==> config.mk <==
export PLATFORM = asap7
export DESIGN_NAME = relu_maxpool_unit_flat
export DESIGN_NICKNAME = d
export VERILOG_FILES = /design/src/rtl/relu_maxpool_unit_if.sv /design/src/rtl/relu_maxpool_unit.sv /design/src/flat_wrapper.sv
export SDC_FILE = /design/constraint.sdc
export NUM_CORES = 1
export LEC_CHECK = 0
export BUFFER_PORTS_ARGS = -buffer_cell BUFx2_ASAP7_75t_R
export CELL_PAD_IN_SITES_DETAIL_PLACEMENT = 1
export CELL_PAD_IN_SITES_GLOBAL_PLACEMENT = 1
export CORE_MARGIN = 2
export CORE_UTILIZATION = 45
export CORNER = TC
export DETAILED_ROUTE_END_ITERATION = 12
export GPL_TIMING_DRIVEN = 0
export PLACE_DENSITY_LB_ADDON = 0.1
export SYNTH_ARGS = -nofsm -noshare
export SYNTH_HDL_FRONTEND = slang
export SYNTH_SLANG_ARGS = --single-unit
==> constraint.sdc <==
# times in ps, capacitances in fF
create_clock -name clock -period 509 [get_ports clock]
set_input_delay 76.35 -clock clock [delete_from_list [all_inputs] [get_ports clock]]
set_output_delay 76.35 -clock clock [all_outputs]
set_load 1 [all_outputs]
==> src/rtl/relu_maxpool_unit_if.sv <==
// relu_maxpool_unit_if: stream bus around the ReLU / 2x2 max-pool stage.
//   master : producer + consumer side (drives start, relu_en, in_*, pool_ready)
//   slave  : the pooling unit (drives pool_val, pool_valid, frame_done, overflow)
interface relu_maxpool_unit_if #(
  parameter int DATA_W = 8
);
  logic              start;
  logic              relu_en;
  logic [DATA_W-1:0] in_val;
  logic              in_valid;
  logic [DATA_W-1:0] pool_val;
  logic              pool_valid;
  logic              pool_ready;
  logic              frame_done;
  logic              overflow;

  modport master (
    output start, relu_en, in_val, in_valid, pool_ready,
    input  pool_val, pool_valid, frame_done, overflow
  );

  modport slave (
    input  start, relu_en, in_val, in_valid, pool_ready,
    output pool_val, pool_valid, frame_done, overflow
  );
endinterface

==> src/rtl/relu_maxpool_unit.sv <==
// relu_maxpool_unit: optional ReLU followed by 2x2 stride-2 signed max pooling
// over a raster stream of convolution results, with a 2-entry output FIFO.
//   clock  : rising-edge clock
//   reset  : async active-high, clears all state
//   bus    : slave modport (start, relu_en, in_val/in_valid in;
//            pool_val/pool_valid/pool_ready handshake, frame_done, overflow)
module relu_maxpool_unit #(
  parameter int DATA_W = 8,
  parameter int OUT_W  = 4,
  parameter int OUT_H  = 4
) (
  input logic                clock,
  input logic                reset,
  relu_maxpool_unit_if.slave bus
);
  // counters are one bit wider than strictly needed so the pooled-region
  // limits (which can equal OUT_W / OUT_H) are representable
  localparam int CW  = $clog2(OUT_W + 1);
  localparam int RW  = $clog2(OUT_H + 1);
  localparam int LB  = (OUT_W / 2 > 0) ? OUT_W / 2 : 1;
  localparam int LBW = (LB > 1) ? $clog2(LB) : 1;

  localparam logic [CW-1:0] COL_LAST = CW'(OUT_W - 1);
  localparam logic [RW-1:0] ROW_LAST = RW'(OUT_H - 1);
  localparam logic [CW-1:0] COL_LIM  = CW'(2 * (OUT_W / 2));
  localparam logic [RW-1:0] ROW_LIM  = RW'(2 * (OUT_H / 2));

  logic [CW-1:0]            col_q, col_d;
  logic [RW-1:0]            row_q, row_d;
  logic signed [DATA_W-1:0] h_q, h_d;
  logic                     done_q, done_d;
  logic signed [DATA_W-1:0] lb_q [LB];

  logic [1:0]               cnt_q, cnt_d;
  logic signed [DATA_W-1:0] f0_q, f0_d, f1_q, f1_d;
  logic                     ovf_q, ovf_d;

  logic                     accept, col_last, row_last, in_pool, lb_we, push, pop;
  logic [LBW-1:0]           idx;
  logic signed [DATA_W-1:0] v, hmax, vmax;

  // start wins over a coincident pixel
  assign accept   = bus.in_valid && !bus.start;
  assign col_last = (col_q == COL_LAST);
  assign row_last = (row_q == ROW_LAST);
  // trailing odd column/row is counted but never pooled
  assign in_pool  = (col_q < COL_LIM) && (row_q < ROW_LIM);
  assign idx      = LBW'(col_q >> 1);

  assign v    = (bus.relu_en && bus.in_val[DATA_W-1]) ? '0 : $signed(bus.in_val);
  assign hmax = (v > h_q) ? v : h_q;
  assign vmax = (hmax > lb_q[idx]) ? hmax : lb_q[idx];

  assign lb_we = accept && in_pool && col_q[0] && !row_q[0];
  assign push  = accept && in_pool && col_q[0] && row_q[0];
  assign pop   = (cnt_q != 2'd0) && bus.pool_ready;

  always_comb begin
    col_d  = col_q;
    row_d  = row_q;
    h_d    = h_q;
    done_d = 1'b0;
    if (accept) begin
      done_d = col_last && row_last;
      if (col_last) begin
        col_d = '0;
        row_d = row_last ? '0 : row_q + RW'(1);
      end else begin
        col_d = col_q + CW'(1);
      end
      if (in_pool && !col_q[0]) h_d = v;
    end
    if (bus.start) begin
      col_d  = '0;
      row_d  = '0;
      h_d    = '0;
      done_d = 1'b0;
    end
  end

  // pop is applied before push, so push+pop on a full FIFO never drops
  always_comb begin
    cnt_d = cnt_q;
    f0_d  = f0_q;
    f1_d  = f1_q;
    ovf_d = ovf_q;
    if (push && pop) begin
      if (cnt_q == 2'd2) begin
        f0_d = f1_q;
        f1_d = vmax;
      end else begin
        f0_d = vmax;
      end
    end else if (pop) begin
      f0_d  = f1_q;
      cnt_d = cnt_q - 2'd1;
    end else if (push) begin
      if (cnt_q == 2'd0) begin
        f0_d  = vmax;
        cnt_d = 2'd1;
      end else if (cnt_q == 2'd1) begin
        f1_d  = vmax;
        cnt_d = 2'd2;
      end else begin
        ovf_d = 1'b1;
      end
    end
    if (bus.start) begin
      cnt_d = 2'd0;
      f0_d  = '0;
      f1_d  = '0;
      ovf_d = 1'b0;
    end
  end

  always_ff @(posedge clock or posedge reset) begin
    if (reset) begin
      col_q  <= '0;
      row_q  <= '0;
      h_q    <= '0;
      done_q <= 1'b0;
      cnt_q  <= 2'd0;
      f0_q   <= '0;
      f1_q   <= '0;
      ovf_q  <= 1'b0;
      for (int i = 0; i < LB; i++) lb_q[i] <= '0;
    end else begin
      col_q  <= col_d;
      row_q  <= row_d;
      h_q    <= h_d;
      done_q <= done_d;
      cnt_q  <= cnt_d;
      f0_q   <= f0_d;
      f1_q   <= f1_d;
      ovf_q  <= ovf_d;
      if (lb_we) lb_q[idx] <= hmax;
    end
  end

  assign bus.pool_valid = (cnt_q != 2'd0);
  assign bus.pool_val   = (cnt_q != 2'd0) ? f0_q : '0;
  assign bus.frame_done = done_q;
  assign bus.overflow   = ovf_q;
endmodule

==> src/flat_wrapper.sv <==
// flat-port wrapper written by rule: the top's interface ports become plain ports
module relu_maxpool_unit_flat 
#(
  parameter int DATA_W = 8,
  parameter int OUT_W  = 4,
  parameter int OUT_H  = 4
)
  (clock, reset, bus_start, bus_relu_en, bus_in_val, bus_in_valid, bus_pool_ready, bus_pool_val, bus_pool_valid, bus_frame_done, bus_overflow);
  relu_maxpool_unit_if #(.DATA_W(DATA_W)) bus_i ();
  input logic clock;
  input logic reset;
  input wire logic [$bits(bus_i.start)-1:0] bus_start;
  input wire logic [$bits(bus_i.relu_en)-1:0] bus_relu_en;
  input wire logic [$bits(bus_i.in_val)-1:0] bus_in_val;
  input wire logic [$bits(bus_i.in_valid)-1:0] bus_in_valid;
  input wire logic [$bits(bus_i.pool_ready)-1:0] bus_pool_ready;
  output wire logic [$bits(bus_i.pool_val)-1:0] bus_pool_val;
  output wire logic [$bits(bus_i.pool_valid)-1:0] bus_pool_valid;
  output wire logic [$bits(bus_i.frame_done)-1:0] bus_frame_done;
  output wire logic [$bits(bus_i.overflow)-1:0] bus_overflow;
  assign bus_i.start = bus_start;
  assign bus_i.relu_en = bus_relu_en;
  assign bus_i.in_val = bus_in_val;
  assign bus_i.in_valid = bus_in_valid;
  assign bus_i.pool_ready = bus_pool_ready;
  assign bus_pool_val = bus_i.pool_val;
  assign bus_pool_valid = bus_i.pool_valid;
  assign bus_frame_done = bus_i.frame_done;
  assign bus_overflow = bus_i.overflow;
  relu_maxpool_unit #(.DATA_W(DATA_W), .OUT_W(OUT_W), .OUT_H(OUT_H)) u_core (.clock(clock), .reset(reset), .bus(bus_i));
endmodule
## Yosys cells after proc, flatten, opt, wreduce, memory -nomap -nowiden

Index checks and enable logic that the tools add are counted.

- $add $sub $neg: 3
- $mul: 0
- Divide/modulo/power cells: 0
- $lt $le $gt $ge: 6
- Equal/unequal tests: 11
- Shift-type cells: 0
- Muxes and demuxes: 47
- Bitwise logic cells: 1
- Reductions and logical operators: 33

Operator list:

| kind | number |
|---|---|
| $mux 8 | 24 |
| $mux 3 | 7 |
| $bwmux 16 | 1 |
| $gt 8x8->1 | 2 |
| $logic_and 1x1->1 | 12 |
| $mux 2 | 6 |
| $reduce_bool 4->1 | 3 |
| $reduce_and 5->1 | 2 |
| $reduce_bool 2->1 | 5 |
| $reduce_bool 3->1 | 3 |
| $demux 8 s1 | 1 |
| $mux 1 | 8 |
| $ne 2x2->1 const B | 4 |
| $add 3x1->3 const B | 2 |
| $eq 3x2->1 const B | 2 |
| $lt 3x3->1 const B | 2 |
| $ne 3x3->1 const B | 2 |
| $reduce_and 2->1 | 3 |
| $logic_not 1->1 | 3 |
| $ne 3x2->1 const B | 1 |
| $reduce_and 3->1 | 1 |
| $eq 2x1->1 const B | 1 |
| $eq 2x2->1 const B | 1 |
| $ge 2x2->1 const B | 1 |
| other kinds (4) | 4 |

- Flip-flop bits (word level): 50
- Bits in latches: 0
- Memory bits (writable): 0
- ROM bits: 0
- Output and inout bits: 11
- Word-level logic and storage cells: 111
- Memories: 0

## Longest topological paths before layout

Gate-level depths: netlist (run 1).

- Depth after elaboration: 12
- Depth in mapped cells: 16
- Depth with buffers taken out: 13

## Worst setup path before layout (run 1)

Ideal clock, no wire load.

- Kind: input to register
- Start: input bus_in_val[6]
- End: register u_core.f0_q[2]
- Library setup time: 22.5 ps
- Arrival time: 497.4 ps
- Required time: 486.5 ps
- Slack: -10.9 ps
- Stages on the path: 16
- Path through: BUFx6f XNOR2x1 OR4x1 AO33x2 OA33x2 BUFx6f AND4x1 OR4x1 AO221x1 AOI211x1 AOI221x1 BUFx6f AND2x4 AO21x1 AO21x1 AOI21x1

- Cells in the longest elaborated chain, start to end: 10
- Elaborated cells between the ends (all ways): 11

Ends and longest elaborated chain:

| what | RTL line | RTL |
|---|---|---|
| from (decl) | flat_wrapper.sv:14 | `input wire logic [$bits(bus_i.in_val)-1:0] bus_in_val;` |
| $mux 8 * | relu_maxpool_unit.sv:50 | `assign v = (bus.relu_en && bus.in_val[DATA_W-1]) ? '0 : $signed(bus.in_val);` |
| $gt 8x8->1 | relu_maxpool_unit.sv:51 | `assign hmax = (v > h_q) ? v : h_q;` |
| $mux 8 * | relu_maxpool_unit.sv:51 |  |
| $gt 8x8->1 | relu_maxpool_unit.sv:52 | `assign vmax = (hmax > lb_q[idx]) ? hmax : lb_q[idx];` |
| $mux 8 * | relu_maxpool_unit.sv:52 |  |
| $mux 8 | relu_maxpool_unit.sv:98 | `if (cnt_q == 2'd0) begin` |
| $mux 8 | relu_maxpool_unit.sv:97 | `end else if (push) begin` |
| $mux 8 | relu_maxpool_unit.sv:94 | `end else if (pop) begin` |
| $mux 8 * | relu_maxpool_unit.sv:87 | `if (push && pop) begin` |
| $mux 8 * | relu_maxpool_unit.sv:108 | `if (bus.start) begin` |
| to (signal assigned) | relu_maxpool_unit.sv:123 | `f0_q <= '0;` |
| to (signal assigned) | relu_maxpool_unit.sv:133 | `f0_q <= f0_d;` |
| to (decl) | relu_maxpool_unit.sv:35 | `logic signed [DATA_W-1:0] f0_q, f0_d, f1_q, f1_d;` |

Mark *: on every way between the ends. The rest lies on a longest branch, timed or not. The select of a mux whose other input is x is not followed.
A chain may end at the register's enable or synchronous reset.

## Final worst setup path (run 1)

- Start: register u_core.h_q[5]
- End: register u_core.f0_q[2]

- Cells in the longest elaborated chain, start to end: 9
- Elaborated cells between the ends (all ways): 10

Ends and longest elaborated chain:

| what | RTL line | RTL |
|---|---|---|
| from (decl) | relu_maxpool_unit.sv:30 | `logic signed [DATA_W-1:0] h_q, h_d;` |
| from (signal assigned) | relu_maxpool_unit.sv:120 | `h_q <= '0;` |
| from (signal assigned) | relu_maxpool_unit.sv:130 | `h_q <= h_d;` |
| $gt 8x8->1 | relu_maxpool_unit.sv:51 |  |
| $mux 8 * | relu_maxpool_unit.sv:51 |  |
| $gt 8x8->1 | relu_maxpool_unit.sv:52 |  |
| $mux 8 * | relu_maxpool_unit.sv:52 |  |
| $mux 8 | relu_maxpool_unit.sv:98 |  |
| $mux 8 | relu_maxpool_unit.sv:97 |  |
| $mux 8 | relu_maxpool_unit.sv:94 |  |
| $mux 8 * | relu_maxpool_unit.sv:87 |  |
| $mux 8 * | relu_maxpool_unit.sv:108 |  |

Marks and branches as above.

==> impl_metrics.yaml, run 1 <==
status:
  status: "complete, but fails checks"
  violations: "negative setup slack"
synth:
  synth.most_common_cell: "DFFASRHQNx1"
  syn_area_per_cell_um2: 0.134
  yosys.area_share.adder_pct: 0.704
  synth_comb_area_leader: "compound AO/OA/AOI/OAI gates"
  yosys.cell_types.count: 46
  synthXorXnorAreaFrac_pct: 2.37
  netlist_top_cells_area: "DFFASRHQNx1 34%, AO21x1 7.7%, OA21x2 6.8%"
  syn_area_um2: 55.9
  synth_top_area_share_pct: 33.9
  synth-async-reset-ratio_pct: 100
  synthCells: 419
  ys_seq_area_share_pct: 33.9
  synth_compound_area_share_pct: 32.1
  ys_top_cells_by_count: "50 x DFFASRHQNx1, 49 x AO21x1, 42 x NAND2x1, 37 x INVx1, 37 x OA21x2"
  yosys_warnings: 1
  netlist.top_cell.by_area: "DFFASRHQNx1"
  ys.flop_type: "DFFASRHQNx1"
  ys_ff_latch: 50
  synth-simple-area-share_pct: 23.3
placed_design:
  io_buffers: 20
  routabilityCongestion: 0.540
  dp_slack_ps: -61.9
  dp_hpwl_um: 964
  place_area_um2: 62.4
critical_path:
  rrSetupSlack_ps: -23
  worst_ep_required_time_ps: 552
  crit_type: "flop to flop"
  path_cells: "AO22x1, OA211x2, AO21x1, AO221x1, BUFx3, AND4x1, OR4x1, AO221x1, AOI211x1, AOI221x1, BUFx6f, AND2x4, AO21x1, AO21x1, AOI21x1"
  cpMostUsedCell: "AO21x1"
  cp_max_fo: 10
  cp-start-kind: "flop"
  slowest_delay_ps: 87
  cp-end-kind: "flop"
  arrival_ps: 575
  crit_path_top_delay_cell: "DFFASRHQNx1"
sta:
  relSlewSlack_pct: 65.7
  hold_viol_final: 0
  finalWorstSetupSlack_ps: -22.8
  rsz0062_at_grt: "true"
  worst_clock_skew_ps: 4.16
  final.min_clock_period_ps: 532
  worst_pin_slew_ps: 110
  setup-tns-final_ps: -143
  hold_slack_ps: 34.2
  report.final.slew_viol_count: 0
  max_freq_mhz: 1880
  setup-violations-final: 10
  fin_crit_sh_pct: 104
clocking:
  max-clock-path-buffers: 2
  cts-root-buf: "BUFx4"
  cts_tree: "built"
  cts_hold_buffers: 0
  clk_pin_slew_ps: 31
  ctsHtreeMaxLevel: 2
  worstSkewPairLatency_ps: 60
  cts_buffers: 5
  cts_sinks: 50
global_route:
  grt_pass1_vias: 3982
  grt.total_usage_pct: 6.49
  grt_overflow: 0
  grt_pass1_wl_um: 1990
  grt_max_degree: 30
cells_and_area:
  fin_util_pct: 53.6
  layout-drive-gt1-share_pct: 30.2
  insertedDiodeCount: 0
  regArea_um2: 19.0
  multiInputGateArea_um2: 32.7
  fin_nets: 517
  design_area_um2: 64.1
  nFillCells: 874
  syn2layout_area_growth_pct: 14.5
pwr:
  cellLeakagePower_nw: 46.2
  power_density_nw_per_um2: 5980
  ir_drop_mv: 3.15
floorplanning:
  io_pins: 25
  start_util_pct: 46.8
  die_area_um2: 229
  fp.dieH_um: 15.1
  core-area_um2: 120
  die_width_um: 15.1
  std_cell_rows: 40
route:
  wl_per_cell_um: 2.10
  ant_nets: 0
  routed_wl_um: 1230
  drt_iter0_markers: 116
  vias: 4144
  m4_length_um: 78
  via_per_inst: 7.10
  m2Wirelength_um: 476
  highest_layer: "M5"
  first_pass_iters: 4
  wl_m3_um: 651
  route.detailed.drc: 0
hold_path:
  hold_path_class: "input port to asynchronous set/reset pin"
flow_run:
  drv_cap: 0
worst paths after layout:
check / start / endpoint / cells after the start
max: u_core.h_q[5]$_DFFE_PP0P_ / u_core.f0_q[2]$_DFFE_PP0P_ / 15
min: reset / u_core.lb_q[13]$_DFFE_PP0P_ / 2
min in group clock: bus_in_val[6] / u_core.h_q[6]$_DFFE_PP0P_ / 3
min reg2reg: u_core.f1_q[7]$_DFFE_PP0P_ / u_core.f1_q[7]$_DFFE_PP0P_ / 1
max reg2reg: u_core.h_q[5]$_DFFE_PP0P_ / u_core.f0_q[2]$_DFFE_PP0P_ / 15
max in group asynchronous: reset / u_core.cnt_q[1]$_DFFE_PP0P_ / 3
cells in the final DEF, fill, tap and decap left out, types with 3 or more instances in the layout:
master	netlist	routed
AND3x1	10	10
OR2x2	5	5
BUFx6f	8	6
XNOR2x2	4	4
OR4x1	3	3
MAJx2	3	3
AO32x1	4	4
AOI21x1	17	17
INVx1	37	36
OR5x1	3	3
BUFx4	1	6
TIEHIx1	1	50
AO221x1	3	3
BUFx2	7	28
AO21x2	4	4
NAND3x1	7	7
AND4x1	5	5
OA211x2	8	8
BUFx4f	4	4
AO21x1	49	49
OAI21x1	8	8
NOR2x1	15	15
AO22x1	5	5
AND2x2	16	16
OA21x2	37	37
DFFASRHQNx1	50	50
OR3x1	23	21
BUFx3	3	9
AND5x1	3	3
OAI22x1	7	7
NAND2x1	42	42
AOI211x1	4	4
AOI221x1	6	6
flip-flops by register name, indices dropped and copies added (netlist names), 2 cells and up:
name	cells
u_core.cnt_q	2
u_core.col_q	3
u_core.f0_q	8
u_core.f1_q	8
u_core.h_q	8
u_core.lb_q	16
u_core.row_q	3
worst max-delay path, delay by kind of cell (launching register included):
family / cells / cell delay, ps
compound gates: 10 / 288
simple gates: 3 / 79
buf+inv: 2 / 57
flops: 1 / 87
per-stage QoR:
stage	total power, mW	instances
2_1_floorplan	0.293	468
3_3_place_gp	0.312	568
3_5_place_dp	0.315	569
4_1_cts	0.384	582
5_1_grt	0.399	584
6_report	0.383	584
report_power, final:
part / switching [mW] / total, mW / internal, mW
clock network: 0.0424 / 0.0638 / 0.0214
logic: 0.0916 / 0.184 / 0.0925
registers: 0.0180 / 0.135 / 0.117
total: 0.152 / 0.383 / 0.231
per-layer routing:
layer  vias up  GRT usage, %
M1        1609             -
M2        2363          14.2
M3         158          14.5
M4          14          1.18
M5           0          1.22
M6           0             0
M7           -             0
area by class of cell:
| class | instances | area share, % |
|---|---|---|
| plain buffers | 24 | 4.46 |
| flip-flops and latches | 50 | 29.6 |
| clock buffers | 5 | 0.796 |
| repair buffers | 28 | 3.71 |
| clock inverters | 3 | 0.774 |
| inverters | 37 | 2.55 |
| well taps | 80 | 3.64 |
| tie cells | 50 | 3.41 |
| multi-input cells | 307 | 51.1 |
cells by family after synthesis:
family | Yosys count
AO/OA/AOI/OAI | 159
AND/OR/NAND/NOR | 137
buffers and inverters | 61
flip-flops | 50
XOR/XNOR | 8
adder cells (fa/ha/maj) | 3
other | 1
what timing repair did:
| item | 4_1_cts | 5_1_grt |
|---|---|---|
| setup endpoints to repair | 9 | 13 |
| hold endpoints to repair | 0 | 0 |
| setup buffers | 4 | 2 |
| cloned | 1 | 0 |
| pin swaps | 10 | 6 |
| resized for setup | 2 | 1 |
(Power assumes the default switching activity.)
==> inputs of run 2 (changes only) <==
--- a/config.mk
+++ b/config.mk
@@ -12,7 +12,6 @@
 export CORE_UTILIZATION = 45
 export CORNER = TC
 export DETAILED_ROUTE_END_ITERATION = 12
-export GPL_TIMING_DRIVEN = 0
 export PLACE_DENSITY_LB_ADDON = 0.1
 export SYNTH_ARGS = -nofsm -noshare
 export SYNTH_HDL_FRONTEND = slang
==> impl_metrics.yaml, run 2 (synthesis gave the netlist of run 1 again) <==
critical_path:
  rr_endpoint: "u_core.f0_q[1]$_DFFE_PP0P_"
  r2r_start: "u_core.h_q[6]$_DFFE_PP0P_"
  slowest_delay_ps: 72
  crit_path_top_delay_cell: "DFFASRHQNx1"
  rrSetupSlack_ps: -21
  cp_top_family: "compound AO/OA/AOI/OAI gates"
  reg2reg_depth: 15
  cp-start-kind: "flop"
  path_cells: "BUFx6f, XOR2x1, AND4x1, OA33x2, AO32x2, OA211x2, OR4x1, AO221x1, AO211x2, AOI221x1, BUFx6f, NAND2x1, OA21x2, OA21x2, AOI221x1"
  cp_max_fo: 10
  crit_type: "flop to flop"
  arrival_ps: 570
  path_buf_inv: 2
  worst_ep_required_time_ps: 549
  cp-end-kind: "flop"
clocking:
  cts-root-buf: "BUFx4"
  cts_buffers: 5
  clk_pin_slew_ps: 29
  cts_tree: "built"
  ctsHtreeMaxLevel: 2
  max-clock-path-buffers: 2
  worstSkewPairLatency_ps: 59
  cts_sinks: 50
global_route:
  m3_usage_pct: 15.2
  grt_util_m4_pct: 1.33
  grt_overflow: 0
  busiest_layer: "M3"
  grt.total_usage_pct: 6.71
  grt_pass1_wl_um: 2070
  use_m2_pct: 14.7
  grt_max_degree: 51
  grt_pass1_vias: 4167
cells_and_area:
  design_area_um2: 65.6
  fin_util_pct: 54.9
  layout-drive-gt1-share_pct: 33.8
  fin_nets: 545
  final_cell_mix: "50 x BUFx3, 50 x DFFASRHQNx1, 50 x TIEHIx1"
  layoutNonFillerInstCount: 612
  largest-register: "u_core.lb_q"
  largest_reg_flops: 16
  nFillCells: 905
  insertedDiodeCount: 0
  syn2layout_area_growth_pct: 17.2
pwr:
  cellLeakagePower_nw: 48.4
  power_density_nw_per_um2: 5910
  ir_drop_mv: 2.97
hold_path:
  min_from: "bus_pool_ready"
  min_path_cells: 2
  hold_end: "u_core.cnt_q[1]$_DFFE_PP0P_"
  hold_path_class: "input port to flop"
placed_design:
  place_area_um2: 64.3
  routabilityCongestion: 0.557
  dp_slack_ps: -47.8
  placed_cells: 599
  dp_hpwl_um: 987
  io_buffers: 24
sta:
  relSlewSlack_pct: 28.3
  rsz0062_at_grt: "true"
  max_freq_mhz: 1890
  finalWorstSetupSlack_ps: -20.5
  hold_slack_ps: 50.0
  fin_crit_sh_pct: 104
  report.final.slew_viol_count: 0
  worst_clock_skew_ps: 4.02
  setup-violations-final: 10
  hold_viol_final: 0
  final.min_clock_period_ps: 530
  worst_pin_slew_ps: 229
route:
  drt_iter0_markers: 106
  first_pass_iters: 6
  ant_nets: 0
  route.detailed.drc: 0
  vias: 4322
  wl_per_cell_um: 2.07
  routed_wl_um: 1270
  via_per_inst: 7.06
status:
  status: "complete, but fails checks"
  violations: "negative setup slack"
floorplanning:
  die_width_um: 15.1
  core-area_um2: 120
  io_pins: 25
  start_util_pct: 46.8
  die_area_um2: 229
  std_cell_rows: 40
  fp.dieH_um: 15.1
flow_run:
  drv_cap: 0
==> run 2: power breakdown <==
| group | switching (mW) | leakage [nW] | internal (mW) |
|---|---|---|---|
| sequential | 0.0183 | 8.14 | 0.117 |
| combinational | 0.0930 | 39.5 | 0.0983 |
| clock | 0.0388 | 0.844 | 0.0216 |
==> run 2: repair_timing <==
action | 4_1_cts | 5_1_grt
gates cloned | 1 | 0
hold buffers | 0 | 0
setup buffers | 2 | 2
gates resized for setup | 2 | 0
pin swaps | 5 | 2
endpoints found under the setup margin | 12 | 13
==> run 2: worst max path at each step <==
stage,startpoint,endpoint,slack [ps],cells after the start
6_report,u_core.h_q[6]$_DFFE_PP0P_,u_core.f0_q[1]$_DFFE_PP0P_,-21,15
5_1_grt,u_core.h_q[6]$_DFFE_PP0P_,u_core.f0_q[3]$_DFFE_PP0P_,-35,14
4_1_cts,u_core.h_q[6]$_DFFE_PP0P_,u_core.f0_q[1]$_DFFE_PP0P_,-19,15
2_1_floorplan,bus_in_val[6],u_core.f0_q[1]$_DFFE_PP0P_,-3,16
3_5_place_dp,bus_relu_en,u_core.f0_q[1]$_DFFE_PP0P_,-48,16
3_3_place_gp,bus_relu_en,u_core.f0_q[1]$_DFFE_PP0P_,-41,15
==> run 2: layer usage <==
layer / wire length, um / vias to the layer above
M1: - / 1671
M2: 487 / 2461
M3: 691 / 172
M4: 72 / 18
M5: 17 / 0
M6: 0 / 0
M7: 0 / -
==> run 2: metrics by stage <==
stage          TNS, ps  total power, mW
6_report          -142            0.388
5_1_grt           -316            0.404
4_1_cts           -111            0.387
3_5_place_dp      -452            0.326
3_3_place_gp      -373            0.322
2_1_floorplan    -5.63            0.293
==> run 2: final cells by class <==
type / instances / area (um2) / area share, %
inverters: 37 / 1.63 / 2.49
well taps: 80 / 2.33 / 3.56
repair buffers: 79 / 6.85 / 10.4
clock buffers: 6 / 0.583 / 0.889
multi-input cells: 308 / 32.9 / 50.1
flip-flops and latches: 50 / 19.0 / 28.9
clock inverters: 2 / 0.160 / 0.245
tie cells: 50 / 2.19 / 3.33
==> run 2: worst register-to-register path, stage by stage (launching register included) <==
cell,delay [ps]
DFFASRHQNx1,72
BUFx6f,29
XOR2x1,27
AND4x1,22
OA33x2,45
AO32x2,46
OA211x2,37
OR4x1,37
AO221x1,38
AO211x2,28
AOI221x1,26
BUFx6f,29
NAND2x1,11
OA21x2,22
OA21x2,26
AOI221x1,15
==> inputs of run 3 (changes only) <==
==> constraint.sdc (replaced) <==
# times in ps, capacitances in fF
create_clock -name clock -period 509 [get_ports clock]
set_input_delay 127.25 -clock clock [delete_from_list [all_inputs] [get_ports clock]]
set_output_delay 127.25 -clock clock [all_outputs]
set_load 2 [all_outputs]
==> impl_metrics.yaml, run 3 (synthesis gave the netlist of run 1 again) <==
status:
  status: "complete, but fails checks"
  violations: "negative setup slack"
clocking:
  cts_buffers: 5
  cts_tree: "built"
  worstSkewPairLatency_ps: 60
  ctsHtreeMaxLevel: 2
  max-clock-path-buffers: 2
  clk_pin_slew_ps: 28
  cts_hold_buffers: 0
  cts-root-buf: "BUFx4"
  cts_sinks: 50
critical_path:
  cp-start-kind: "input port"
  r2r_start: "u_core.h_q[4]$_DFFE_PP0P_"
  cp_max_fo: 8
  worst_ep_required_time_ps: 548
  crit_type: "input port to flop"
  crit_start: "bus_in_val[7]"
  cp-end-kind: "flop"
  arrival_ps: 567
cells_and_area:
  fin_nets: 560
  insertedDiodeCount: 0
  syn2layout_area_growth_pct: 20.3
  nFillCells: 887
  layoutNonFillerInstCount: 627
  layout-drive-gt1-share_pct: 35.8
  final_cell_mix: "64 x BUFx3, 50 x DFFASRHQNx1, 50 x TIEHIx1"
  mostFrequentLayoutCell: "BUFx3"
  largest-register: "u_core.lb_q"
  largest_reg_flops: 16
sta:
  worst_clock_skew_ps: 4.54
  hold_slack_ps: 54.9
  report.final.slew_viol_count: 0
  max_freq_mhz: 1890
  final.min_clock_period_ps: 528
  hold_viol_final: 0
  fin_crit_sh_pct: 104
  rsz0062_at_grt: "true"
  finalWorstSetupSlack_ps: -19.4
  worst_pin_slew_ps: 230
  relSlewSlack_pct: 28.0
  setup-violations-final: 12
global_route:
  grt_max_degree: 51
  grt_util_m4_pct: 1.37
  grt_pass1_vias: 4179
  grt.total_usage_pct: 6.71
  grt_overflow: 0
  grt_pass1_wl_um: 2070
  busiest_layer: "M2"
  use_m2_pct: 15.4
  m3_usage_pct: 14.4
pwr:
  total_power_mw: 0.397
  power_density_nw_per_um2: 5890
  ir_drop_mv: 3.32
  cellLeakagePower_nw: 50.7
route:
  m2Wirelength_um: 523
  wl_per_cell_um: 2.03
  route.detailed.drc: 0
  m4_length_um: 79
  vias: 4401
  ant_nets: 0
  first_pass_iters: 3
  wl_m3_um: 655
  via_per_inst: 7.02
  routed_wl_um: 1280
  drt_iter0_markers: 76
hold_path:
  min_from: "u_core.f1_q[7]$_DFFE_PP0P_"
  hold_path_class: "flop to flop"
floorplanning:
  std_cell_rows: 40
  io_pins: 25
  die_width_um: 15.1
  fp.dieH_um: 15.1
  start_util_pct: 46.8
  core-area_um2: 120
  die_area_um2: 229
placed_design:
  dp_hpwl_um: 954
  placed_cells: 611
  io_buffers: 24
  routabilityCongestion: 0.563
flow_run:
  drv_cap: 0
==> run 3: final cells by class <==
class / count / area, um2 / area share [%]
flip-flops and latches: 50 / 19.0 / 28.2
inverters: 37 / 1.63 / 2.43
clock inverters: 1 / 0.0729 / 0.108
well taps: 80 / 2.33 / 3.47
tie cells: 50 / 2.19 / 3.25
multi-input cells: 309 / 33.2 / 49.3
clock buffers: 7 / 0.656 / 0.975
repair buffers: 93 / 8.28 / 12.3
==> run 3: critical path, cell delays in order <==
cell and delay, ps:
BUFx4f 18, AND2x4 25, OR5x1 47, AO33x2 44
OA33x2 48, AND4x2 23, OR4x1 36, AO221x1 37
AOI211x1 22, AOI221x1 33, BUFx3 34, OA21x2 28
OA21x2 26, AOI221x1 14
==> run 3: where the power goes <==
group	internal (mW)	switching (mW)	total, mW
logic	0.105	0.0950	0.200
registers	0.118	0.0181	0.136
clock network	0.0226	0.0379	0.0605
==> run 3: path summary, 6_finish.rpt <==
check                                               to  slack (ps)  depth (start not counted)
setup / recovery            u_core.f0_q[3]$_DFFE_PP0P_         -19                         14
max in group asynchronous  u_core.col_q[1]$_DFFE_PP0P_         345                          2
hold reg to reg             u_core.f1_q[7]$_DFFE_PP0P_          55                          1
min in group asynchronous  u_core.lb_q[14]$_DFFE_PP0P_         113                          2
setup reg to reg            u_core.f0_q[3]$_DFFE_PP0P_         -17                         14
hold / removal              u_core.f1_q[7]$_DFFE_PP0P_          55                          1
==> run 3: repair_timing <==
action | 4_1_cts | 5_1_grt
gates cloned | 4 | 0
endpoints found under the setup margin | 13 | 14
resized for setup | 11 | 2
setup buffers | 4 | 0
pin swaps | 18 | 4
==> run 3: per-stage QoR <==
stage	TNS, ps	setup WS, ps	utilization [%]	instance area [um2]
3_3_place_gp	-1107	-90.4	54.7	65.4
2_1_floorplan	-508	-53.8	-	58.3
3_5_place_dp	-1169	-95.8	54.7	65.4
5_1_grt	-297	-32.2	56.3	67.3
4_1_cts	-137	-18.3	56.2	67.2
6_report	-151	-19.4	56.3	67.3
==> run 3: per-layer routing <==
| metal | part of all wire [%] | vias up |
|---|---|---|
| M7 | 0 | - |
| M6 | 0 | 0 |
| M5 | 1.3 | 0 |
| M4 | 6.2 | 14 |
| M3 | 51 | 178 |
| M2 | 41 | 2510 |
| M1 | - | 1699 |
